`config.mk`:
```
export PLATFORM = asap7
export DESIGN_NAME = vga_timing_gen
export DESIGN_NICKNAME = d
export VERILOG_FILES = /design/src/rtl/vga_timing_gen.sv
export SDC_FILE = /design/constraint.sdc
export NUM_CORES = 1
export LEC_CHECK = 0
export CELL_PAD_IN_SITES_DETAIL_PLACEMENT = 0
export CELL_PAD_IN_SITES_GLOBAL_PLACEMENT = 1
export CORE_UTILIZATION = 43
export CORNER = BC
export CTS_CLUSTER_DIAMETER = 8
export DETAILED_ROUTE_END_ITERATION = 7
export DONT_BUFFER_PORTS = 1
export GPL_TIMING_DRIVEN = 0
export PLACE_DENSITY = 0.88
export SYNTH_ARGS = -nofsm -noshare
export SYNTH_HDL_FRONTEND = slang
export SYNTH_SLANG_ARGS = --single-unit
export TNS_END_PERCENT = 20
```
`constraint.sdc`:
```
# times in ps, capacitances in fF
create_clock -name clk -period 170 [get_ports clk]
set_input_delay 17 -clock clk [delete_from_list [all_inputs] [get_ports clk]]
set_output_delay 17 -clock clk [all_outputs]
set_load 2 [all_outputs]
```
`src/rtl/vga_timing_gen.sv`:
```
`default_nettype none
// ============================================================================
// Module      : vga_timing_gen
// Description : Parametrised VGA raster timing generator with a registered,
//               blanked RGB output stage one enabled cycle behind the counters.
// Revision    : 1.0 - initial release
// ============================================================================
module vga_timing_gen #(
    parameter int H_ACTIVE  = 1280,
    parameter int H_FRONT   = 64,
    parameter int H_SYNC    = 136,
    parameter int H_BACK    = 200,
    parameter int V_ACTIVE  = 800,
    parameter int V_FRONT   = 1,
    parameter int V_SYNC    = 3,
    parameter int V_BACK    = 24,
    parameter bit HSYNC_POL = 1'b0,
    parameter bit VSYNC_POL = 1'b1,
    parameter int COLOR_W   = 4,
    localparam int H_TOTAL  = H_ACTIVE + H_FRONT + H_SYNC + H_BACK,
    localparam int V_TOTAL  = V_ACTIVE + V_FRONT + V_SYNC + V_BACK,
    localparam int CNT_W    = $clog2((H_TOTAL > V_TOTAL) ? H_TOTAL : V_TOTAL)
) (
    input  logic               clk,
    input  logic               reset,
    input  logic               pix_en,
    output logic [CNT_W-1:0]   pixel_x,
    output logic [CNT_W-1:0]   pixel_y,
    output logic               pixel_req,
    input  logic [COLOR_W-1:0] in_red,
    input  logic [COLOR_W-1:0] in_green,
    input  logic [COLOR_W-1:0] in_blue,
    output logic               hsync,
    output logic               vsync,
    output logic               de,
    output logic [COLOR_W-1:0] o_red,
    output logic [COLOR_W-1:0] o_green,
    output logic [COLOR_W-1:0] o_blue,
    output logic               frame_start,
    output logic               line_start
);

    if (H_ACTIVE < 1 || H_FRONT < 1 || H_SYNC < 1 || H_BACK < 1 ||
        V_ACTIVE < 1 || V_FRONT < 1 || V_SYNC < 1 || V_BACK < 1 ||
        COLOR_W < 1) begin : g_bad_params
        $error("vga_timing_gen: timing parameters must be nonzero and COLOR_W >= 1");
    end

    localparam logic [CNT_W-1:0] C_H_LAST  = CNT_W'(H_TOTAL - 1);
    localparam logic [CNT_W-1:0] C_V_LAST  = CNT_W'(V_TOTAL - 1);
    localparam logic [CNT_W-1:0] C_H_ACT   = CNT_W'(H_ACTIVE);
    localparam logic [CNT_W-1:0] C_V_ACT   = CNT_W'(V_ACTIVE);
    localparam logic [CNT_W-1:0] C_HS_BEG  = CNT_W'(H_ACTIVE + H_FRONT);
    localparam logic [CNT_W-1:0] C_HS_END  = CNT_W'(H_ACTIVE + H_FRONT + H_SYNC - 1);
    localparam logic [CNT_W-1:0] C_VS_BEG  = CNT_W'(V_ACTIVE + V_FRONT);
    localparam logic [CNT_W-1:0] C_VS_END  = CNT_W'(V_ACTIVE + V_FRONT + V_SYNC - 1);

    logic [CNT_W-1:0]   r_h;
    logic [CNT_W-1:0]   r_v;
    logic               r_hsync;
    logic               r_vsync;
    logic               r_de;
    logic [COLOR_W-1:0] r_red;
    logic [COLOR_W-1:0] r_green;
    logic [COLOR_W-1:0] r_blue;
    logic               r_frame_start;
    logic               r_line_start;

    logic w_h_wrap;
    logic w_v_wrap;
    logic w_hs_act;
    logic w_vs_act;
    logic w_req;

    assign w_h_wrap = (r_h == C_H_LAST);
    assign w_v_wrap = (r_v == C_V_LAST);
    assign w_hs_act = (r_h >= C_HS_BEG) && (r_h <= C_HS_END);
    // vsync depends on the line counter only, so it switches at h=0 of a line
    assign w_vs_act = (r_v >= C_VS_BEG) && (r_v <= C_VS_END);
    assign w_req    = (r_h < C_H_ACT) && (r_v < C_V_ACT);

    always_ff @(posedge clk) begin
        if (reset) begin
            r_h           <= '0;
            r_v           <= '0;
            r_hsync       <= ~HSYNC_POL;
            r_vsync       <= ~VSYNC_POL;
            r_de          <= 1'b0;
            r_red         <= '0;
            r_green       <= '0;
            r_blue        <= '0;
            r_frame_start <= 1'b0;
            r_line_start  <= 1'b0;
        end else if (pix_en) begin
            r_h <= w_h_wrap ? '0 : r_h + 1'b1;
            if (w_h_wrap) begin
                r_v <= w_v_wrap ? '0 : r_v + 1'b1;
            end
            r_hsync       <= w_hs_act ? HSYNC_POL : ~HSYNC_POL;
            r_vsync       <= w_vs_act ? VSYNC_POL : ~VSYNC_POL;
            r_de          <= w_req;
            r_red         <= w_req ? in_red   : '0;
            r_green       <= w_req ? in_green : '0;
            r_blue        <= w_req ? in_blue  : '0;
            r_frame_start <= (r_h == '0) && (r_v == '0);
            r_line_start  <= (r_h == '0);
        end
    end

    assign pixel_x     = r_h;
    assign pixel_y     = r_v;
    assign pixel_req   = w_req;
    assign hsync       = r_hsync;
    assign vsync       = r_vsync;
    assign de          = r_de;
    assign o_red       = r_red;
    assign o_green     = r_green;
    assign o_blue      = r_blue;
    assign frame_start = r_frame_start;
    assign line_start  = r_line_start;

endmodule
`default_nettype wire

```
==> flow_summary.yaml, run 1 <==
run_status:
  outcome: "complete, but fails checks"
  violations: "setup timing"
logic_synthesis:
  ys_seq_area_share_pct: 39.6
  syn-cell-area_um2: 28.7
  synth_top_area_share_pct: 39.6
  synthArstFlopShare_pct: 0
  synthesis.nets: 252
  syn_avg_cell_area_um2: 0.121
  synth_common_cells: "INVx1 (40), DFFHQNx1 (39), AND3x1 (27), NOR2x1 (16), OA21x2 (16)"
  synth.area.top_cells: "DFFHQNx1 (40%), AND3x1 (8.2%), INVx1 (6.1%), OA21x2 (5.7%), NOR2x1 (4.9%)"
  ys_ff_latch: 39
  ys.flop_type: "DFFHQNx1"
  synth_cell_type_count: 28
  postSynthCellCount: 237
  yosysMostFrequentCell: "INVx1"
  yosys.area.top_type: "DFFHQNx1"
  ys.warnings.count: 1
routing:
  drtIter0Drc: 42
  drtPass1Iterations: 2
  drt-total-wl_um: 624
  wl_m3_um: 298
  routed.top_layer: "M5"
  antenna_left: 0
  via_per_inst: 6.40
  routed-wl-m4_um: 63
  drt-m2-wl_um: 231
  vias: 2292
  routedWlPerCell_um: 1.74
  drc: 0
clocking:
  cts_tree: "built"
  cts_buffers: 5
  htreeDepth: 2
  clk_pin_slew_worst_paths_ps: 28
  clk_path_buf_depth: 2
  clockRootBuffer: "BUFx2"
  cts.sinks: 39
  insertion_delay_ps: 40
finish:
  drive_gt1_share_pct: 45.0
  area_growth_syn_to_layout_pct: 25.5
  stdcell_count: 358
  stdcell_area_um2: 36.0
  final_util_pct: 56.8
  fin_nets: 314
  diodes: 0
sta:
  skew_ps: 4.32
  layout_setup_ws_ps: -20.6
  slew_viol_final: 0
  period_share_pct: 112
  max_freq_ghz: 5.25
  period_needed_ps: 191
  hold_slack_ps: 1.47
  hold_violations: 0
  setup_tns_ps: -327
  maxSlewHeadroom_pct: 86.7
  grt_setup_unrepaired: "true"
  setup_violations: 26
  tightest_slew_ps: 42.4
worst_hold_path:
  hold_path_class: "input port to register"
pwr:
  peakVddDrop_mv: 4.51
  p_leak_nw: 26.1
  power_mw: 0.644
  swShare_pct: 24.6
  power_density_nw_per_um2: 17900
  clkPwrFrac_pct: 32.7
  pwr-share-seq_pct: 56.5
  comb_power_share_pct: 10.9
  power.switching_mw: 0.158
  p_int_mw: 0.486
worst_setup_path:
  critPathMaxFanout: 5
  crit_path_start_kind: "register"
  criticalPathCategory: "register to register"
  endpoint_kind: "register"
  required_ps: 201
  crit_arrival_ps: 221
floorplanning:
  io_pins: 55
  die_h_um: 10.2
  die_w_um: 10.2
  die-area_um2: 103
  rows: 29
  initial_core_util_pct: 45.3
  core_um2: 63.4
placement:
  dp_hpwl_um: 417
  place_ws_ps: -31.0
  port-buffer-count: 0
  placed_cells: 295
  gp_congestion: 0.508
  placed_cell_area_um2: 30.4
global_route:
  overflow: 0
  grt_pass1_vias: 2095
  grt_pass1_wl_um: 974
  grtUsageTotal_pct: 7.50
  grt_max_degree: 12
run:
  timing.max_cap.violations: 0
flip-flops by register name, summed over array words and instances (netlist names):
signal       flops
pixel_x         11
o_blue           4
de               1
line_start       1
hsync            1
frame_start      1
o_green          4
o_red            4
pixel_y         11
vsync            1
cell type report:
type                    count  area [um^2]
repair buffers             56         4.55
inverters                  42         1.92
fillers                   350         27.4
plain buffers              13         1.27
multi-input cells         142         14.3
clock buffers               8        0.744
well taps                  58         1.69
flip-flops and latches     39         11.5
worst max-delay path, cell delays in order, from the launching register on:
cell and delay [ps]:
DFFHQNx2 52, AND2x2 19, AND5x1 30, AND5x1 33, AND5x1 31, OA21x2 16
logic make-up (layout without fill, tap and decap cells):
logic type             count (synthesis)  after routing  synth area share (%)
flip-flops                            39             39                  39.6
AND/OR/NAND/NOR                       99             99                  32.1
buffers and inverters                 56            119                  10.8
AO/OA/AOI/OAI                         35             35                  12.9
XOR/XNOR                               8              8                  4.57
timing repair:
item                       in CTS  in global routing
hold buffers                   23                  5
setup buffers                  21                  6
pin swaps                      13                 15
hold endpoints to repair       25                  5
setup endpoints to repair      28                 26
gates resized for setup        20                  2
gates cloned                    1                  0
power by group through the flow:
stage	Sequential [mW]	Clock [mW]	Combinational, mW
3_5_place_dp	0.377	0	0.0547
2_1_floorplan	0.376	0	0.0497
4_1_cts	0.364	0.210	0.0676
3_3_place_gp	0.377	0	0.0545
5_1_grt	0.364	0.219	0.0734
6_report	0.364	0.210	0.0701
per-layer routing:
metal / vias up / track usage [%]
M4: 30 / 3.59
M5: 0 / 2.48
M1: 906 / -
M2: 1222 / 15.6
M6: 0 / 0
M7: - / 0
M3: 134 / 15.0
cells in the final DEF (no fill, tap or decap):
cell	count
OR5x1	6
NAND2x1	9
OR2x2	3
BUFx12	1
DFFHQNx1	28
XNOR2x2	6
OA211x2	3
NOR2x1	15
AND2x2	11
AND3x2	1
DFFHQNx2	11
INVx5	1
INVx2	2
OR4x1	4
XNOR2x1	2
OA21x2	16
BUFx3	29
AO21x1	5
AOI21x1	3
OR3x2	1
AND5x1	5
AND4x1	3
NOR2x2	1
NOR3x1	1
AO32x1	1
OR3x1	10
OAI21x1	7
OR4x2	2
INVx1	39
BUFx2	42
AND3x1	27
BUFx6f	5
final timing paths:
path | start | endpoint | slack (ps) | cells past startpoint
worst max-delay path | pixel_x[9]$_SDFFE_PP0P_ | frame_start$_SDFFE_PP0P_ | -21 | 5
worst min-delay path | reset | pixel_y[0]$_SDFFE_PP0P_ | 1 | 3
worst max register to register | pixel_x[9]$_SDFFE_PP0P_ | frame_start$_SDFFE_PP0P_ | -21 | 5
worst min register to register | de$_SDFFE_PP0P_ | de$_SDFFE_PP0P_ | 47 | 2
Note: power is estimated with default switching activity, not from simulation.
==> inputs of run 2 (changes only) <==
==> constraint.sdc (replaced) <==
# times in ps, capacitances in fF
create_clock -name clk -period 170 [get_ports clk]
set_input_delay 34 -clock clk [delete_from_list [all_inputs] [get_ports clk]]
set_output_delay 34 -clock clk [all_outputs]
set_load 2 [all_outputs]
==> run 2 against run 1 <==
Net effect: the run still ends with setup timing unresolved; worst hold slack better by 0.42 ps; setup slack worse by 3.2 ps; combinational power is 19% lower; cell count is 6.7% lower; maximum frequency is 1.6% lower; sequential share of layout area is 1.4 points higher; non-clock buffer count is 24 lower; sequential cell count stayed put; critical path depth is 2 higher; first-iteration DRC count is 40% lower.
==> flow_summary.yaml, run 2 (same netlist as run 1, synthesis figures left out) <==
routing:
  via_per_inst: 6.64
  drtIter0Drc: 25
  antenna_left: 0
  drtPass1Iterations: 2
  vias: 2217
  drt-total-wl_um: 610
  drc: 0
  routedWlPerCell_um: 1.83
clocking:
  cts_buffers: 5
  clk_pin_slew_worst_paths_ps: 26
  cts_tree: "built"
  htreeDepth: 2
  clockRootBuffer: "BUFx2"
  insertion_delay_ps: 39
  clk_path_buf_depth: 2
  cts.sinks: 39
global_route:
  overflow: 0
  grt_pass1_wl_um: 963
  grtUsageTotal_pct: 7.44
  grt_max_degree: 12
  grt_pass1_vias: 2021
worst_setup_path:
  required_ps: 201
  regToRegEndpoint: "pixel_y[10]$_SDFFE_PP0P_"
  rrSetupSlack_ps: -24
  crit_end: "pixel_y[10]$_SDFFE_PP0P_"
  criticalPathCategory: "register to register"
  critPathMaxFanout: 6
  endpoint_kind: "register"
  reg2regPathDepth: 7
  crit_path_start_kind: "register"
  crit_arrival_ps: 225
  crit_start: "pixel_y[5]$_SDFFE_PP0P_"
  r2r-start: "pixel_y[5]$_SDFFE_PP0P_"
finish:
  stdcell_count: 334
  layout_common_cells: "INVx1 (39), BUFx3 (29), DFFHQNx1 (28), AND3x1 (27)"
  diodes: 0
  area_growth_syn_to_layout_pct: 20.4
  layout_commonest_cell: "INVx1"
  nFillCells: 347
  drive_gt1_share_pct: 40.2
  fin_nets: 290
pwr:
  power_density_nw_per_um2: 18200
  p_leak_nw: 25.7
  peakVddDrop_mv: 4.40
  p_int_mw: 0.476
  comb_power_share_pct: 9.0
  power_mw: 0.630
  power.switching_mw: 0.154
  clkPwrFrac_pct: 33.3
  pwr-share-seq_pct: 57.8
  swShare_pct: 24.4
run_status:
  outcome: "complete, but fails checks"
  violations: "setup timing"
sta:
  setup_tns_ps: -297
  setup_violations: 21
  period_share_pct: 114
  hold_violations: 0
  skew_ps: 3.70
  tightest_slew_ps: 42.2
  maxSlewHeadroom_pct: 86.8
  max_freq_ghz: 5.16
  period_needed_ps: 194
  slew_viol_final: 0
  layout_setup_ws_ps: -23.8
  hold_slack_ps: 1.90
  grt_setup_unrepaired: "true"
floorplanning:
  io_pins: 55
  initial_core_util_pct: 45.3
  die_h_um: 10.2
  die_w_um: 10.2
  core_um2: 63.4
  die-area_um2: 103
  rows: 29
placement:
  placed_cells: 295
  dp_hpwl_um: 417
  gp_congestion: 0.508
  port-buffer-count: 0
  place_ws_ps: -31.0
worst_hold_path:
  hold_path_class: "input port to register"
run:
  timing.max_cap.violations: 0
-- run 2: cell types whose count changed in the layout (fill, tap and decap cells not counted), sizes merged --
| cell | previous run | this run |
|---|---|---|
| BUF | 77 | 53 |
-- run 2: final cells by class --
class	count	area, um^2	share of cell area, %
timing repair buffer	31	2.83	8.18
multi-input combinational	142	14.5	41.9
inverter	42	1.92	5.57
tap	58	1.69	4.89
buffer	14	1.36	3.92
clock buffer	8	0.744	2.15
sequential	39	11.5	33.4
-- run 2: worst min-delay path by stage --
stage	startpoint	endpoint	cells past startpoint
global route	reset	pixel_y[5]$_SDFFE_PP0P_	2
global placement	reset	pixel_y[2]$_SDFFE_PP0P_	1
CTS	reset	pixel_y[5]$_SDFFE_PP0P_	2
floorplan	reset	de$_SDFFE_PP0P_	1
finish	reset	pixel_y[5]$_SDFFE_PP0P_	2
detailed placement	reset	pixel_y[2]$_SDFFE_PP0P_	1
-- run 2: critical path, stage by stage (launching register included) --
cell and delay [ps]:
DFFHQNx1 42, BUFx3 17, OR3x1 24, OR3x1 25, OR5x1 27, BUFx3 19, OAI21x1 11, AND3x2 20
-- run 2: stage by stage --
step	area [um^2]	util [%]
4_1_cts	34.2	53.9
5_1_grt	34.6	54.5
2_1_floorplan	28.8	-
3_5_place_dp	30.4	48.0
6_report	34.6	54.5
3_3_place_gp	30.4	48.0
-- run 2: repair_timing --
action                                 CTS  global route
hold buffers                             2             0
endpoints found under the hold margin    2             0
setup buffers                           24             4
cloned                                   1             0
setup endpoints to repair               28            25
pin swaps                               13            10
gates resized for setup                 20             2
-- run 2: power groups by stage --
stage | Sequential (mW) | Clock [mW] | Combinational, mW
3_5_place_dp | 0.377 | 0 | 0.0547
3_3_place_gp | 0.377 | 0 | 0.0545
6_report | 0.364 | 0.210 | 0.0566
2_1_floorplan | 0.376 | 0 | 0.0497
5_1_grt | 0.365 | 0.219 | 0.0594
4_1_cts | 0.364 | 0.210 | 0.0569
-- run 2: metal layers --
| metal | global-route usage [%] | routed length, um | vias up |
|---|---|---|---|
| M3 | 14.5 | 280 | 151 |
| M7 | 0 | 0 | - |
| M2 | 16.2 | 232 | 1177 |
| M5 | 2.31 | 27 | 0 |
| M1 | - | - | 857 |
| M4 | 3.34 | 70 | 32 |
| M6 | 0 | 0 | 0 |
==> inputs of run 3 (changes only) <==
PLACE_DENSITY = 0.86   (was 0.88)
==> run 3 against run 2 <==
Net effect: the flow still finishes with violations (setup timing); non-clock buffer count is 6 lower; via count is 5.3% lower; first-iteration DRC count is 16% higher; maximum frequency is 0.75% higher; register-to-register slack hardly changed; final area is 1.6% lower; clock power is 2% lower; sequential share of layout area is 0.56 points higher; die area stayed put; critical path depth is 1 lower; setup slack better by 1.4 ps; cell count is 1.8% lower; critical endpoint is now pixel_y[6]$_SDFFE_PP0P_; largest cell class unchanged; highest routed layer unchanged.
==> flow_summary.yaml, run 3 (same netlist as run 1, synthesis figures left out) <==
run_status:
  outcome: "complete, but fails checks"
  violations: "setup timing"
worst_setup_path:
  crit_top_cell: "BUFx6f"
  crit_path_start_kind: "register"
  worstPathCellList: "BUFx6f, OR4x2, BUFx6f, OR5x1, XNOR2x2, AND2x2"
  slowest_delay_ps: 50
  critPathMaxFanout: 4
  worst_path_max_delay_cell: "DFFHQNx2"
  required_ps: 202
  crit_family: "simple AND/OR/NAND/NOR gates"
  r2r-start: "pixel_x[9]$_SDFFE_PP0P_"
  crit_start: "pixel_x[9]$_SDFFE_PP0P_"
  crit_arrival_ps: 225
  critPathBufInv: 2
  endpoint_kind: "register"
  criticalPathCategory: "register to register"
floorplanning:
  io_pins: 55
  core_um2: 63.4
  die_h_um: 10.2
  rows: 29
  initial_core_util_pct: 45.3
  die_w_um: 10.2
  die-area_um2: 103
global_route:
  grtUsageTotal_pct: 7.50
  grt_pass1_wl_um: 970
  grt_max_degree: 12
  grt_pass1_vias: 2034
  overflow: 0
placement:
  dp_hpwl_um: 420
  place_ws_ps: -32.9
  gp_congestion: 0.501
  port-buffer-count: 0
  placed_cell_area_um2: 30.4
sta:
  setup_violations: 20
  tightest_slew_ps: 39.6
  hold_violations: 0
  max_freq_ghz: 5.20
  skew_ps: 3.84
  period_needed_ps: 192
  period_share_pct: 113
  grt_setup_unrepaired: "true"
  slew_viol_final: 0
  maxSlewHeadroom_pct: 87.6
  layout_setup_ws_ps: -22.3
  hold_slack_ps: 1.90
worst_hold_path:
  hold_path_class: "input port to register"
  hold_start: "reset"
clocking:
  clk_path_buf_depth: 2
  cts_buffers: 5
  clockRootBuffer: "BUFx2"
  clk_pin_slew_worst_paths_ps: 26
  cts.sinks: 39
  insertion_delay_ps: 39
  cts_tree: "built"
  htreeDepth: 2
finish:
  fin_nets: 284
  layout_commonest_cell: "INVx1"
  diodes: 0
  nFillCells: 344
  area_growth_syn_to_layout_pct: 18.4
  stdcell_area_um2: 34.0
  drive_gt1_share_pct: 38.9
  layout_common_cells: "INVx1 (39), DFFHQNx1 (28), AND3x1 (27), BUFx3 (20), BUFx2 (17)"
pwr:
  pwr-share-seq_pct: 58.1
  peakVddDrop_mv: 4.27
  swShare_pct: 24.0
  power_density_nw_per_um2: 18400
  p_leak_nw: 24.9
  comb_power_share_pct: 8.9
  p_int_mw: 0.475
  clkPwrFrac_pct: 33.0
  power.switching_mw: 0.150
routing:
  routedWlPerCell_um: 1.79
  drtIter0Drc: 29
  routed-wl-m4_um: 69
  drtPass1Iterations: 4
  vias: 2099
  via_per_inst: 6.40
  drt-total-wl_um: 586
  wl_m3_um: 265
  antenna_left: 0
  drt-m2-wl_um: 229
  drc: 0
run:
  timing.max_cap.violations: 0
run 3: cell count changes in the layout (fill, tap and decap cells not counted), sizes merged:
cell  delta
BUF      -6
run 3: metrics by stage:
stage | std cells | TNS (ps) | util, % | total power [mW]
after global routing | 328 | -371 | 53.6 | 0.643
after CTS | 326 | -236 | 53.2 | 0.628
after global placement | 295 | -422 | 48.0 | 0.431
after detailed placement | 295 | -450 | 48.0 | 0.432
after floorplan | 237 | -213 | - | 0.426
final | 328 | -272 | 53.6 | 0.625
run 3: power groups by stage:
stage               Sequential (mW)  Clock (mW)  Combinational, mW
finish                        0.363       0.206             0.0559
global route                  0.364       0.219             0.0593
CTS                           0.363       0.208             0.0566
detailed placement            0.377           0             0.0549
global placement              0.377           0             0.0544
floorplan                     0.376           0             0.0497
run 3: worst paths after layout:
path / endpoint / slack, ps / depth (start not counted)
min: pixel_y[5]$_SDFFE_PP0P_ / 2 / 2
min reg2reg: de$_SDFFE_PP0P_ / 48 / 2
max: pixel_y[6]$_SDFFE_PP0P_ / -22 / 6
max reg2reg: pixel_y[6]$_SDFFE_PP0P_ / -22 / 6
run 3: timing repair:
item,in CTS,in global routing
setup buffers,20,2
hold buffers,2,0
endpoints found under the hold margin,2,0
pin swaps,13,9
setup endpoints to repair,28,25
gates cloned,1,0
resized for setup,22,3
run 3: area by class of cell:
cell class	count	area, um^2	area share, %
timing repair buffer	25	2.45	7.20
inverter	42	1.92	5.66
tap	58	1.69	4.97
multi-input combinational	142	14.3	42.1
buffer	14	1.34	3.95
sequential	39	11.5	33.9
clock buffer	8	0.744	2.19
run 3: layer usage:
| layer | vias to the layer above | track usage (%) | part of all wire (%) |
|---|---|---|---|
| M1 | 846 | - | - |
| M2 | 1102 | 16.1 | 39 |
| M3 | 124 | 14.6 | 45 |
| M4 | 27 | 3.59 | 12 |
| M5 | 0 | 2.31 | 3.6 |
| M6 | 0 | 0 | 0 |
| M7 | - | 0 | 0 |
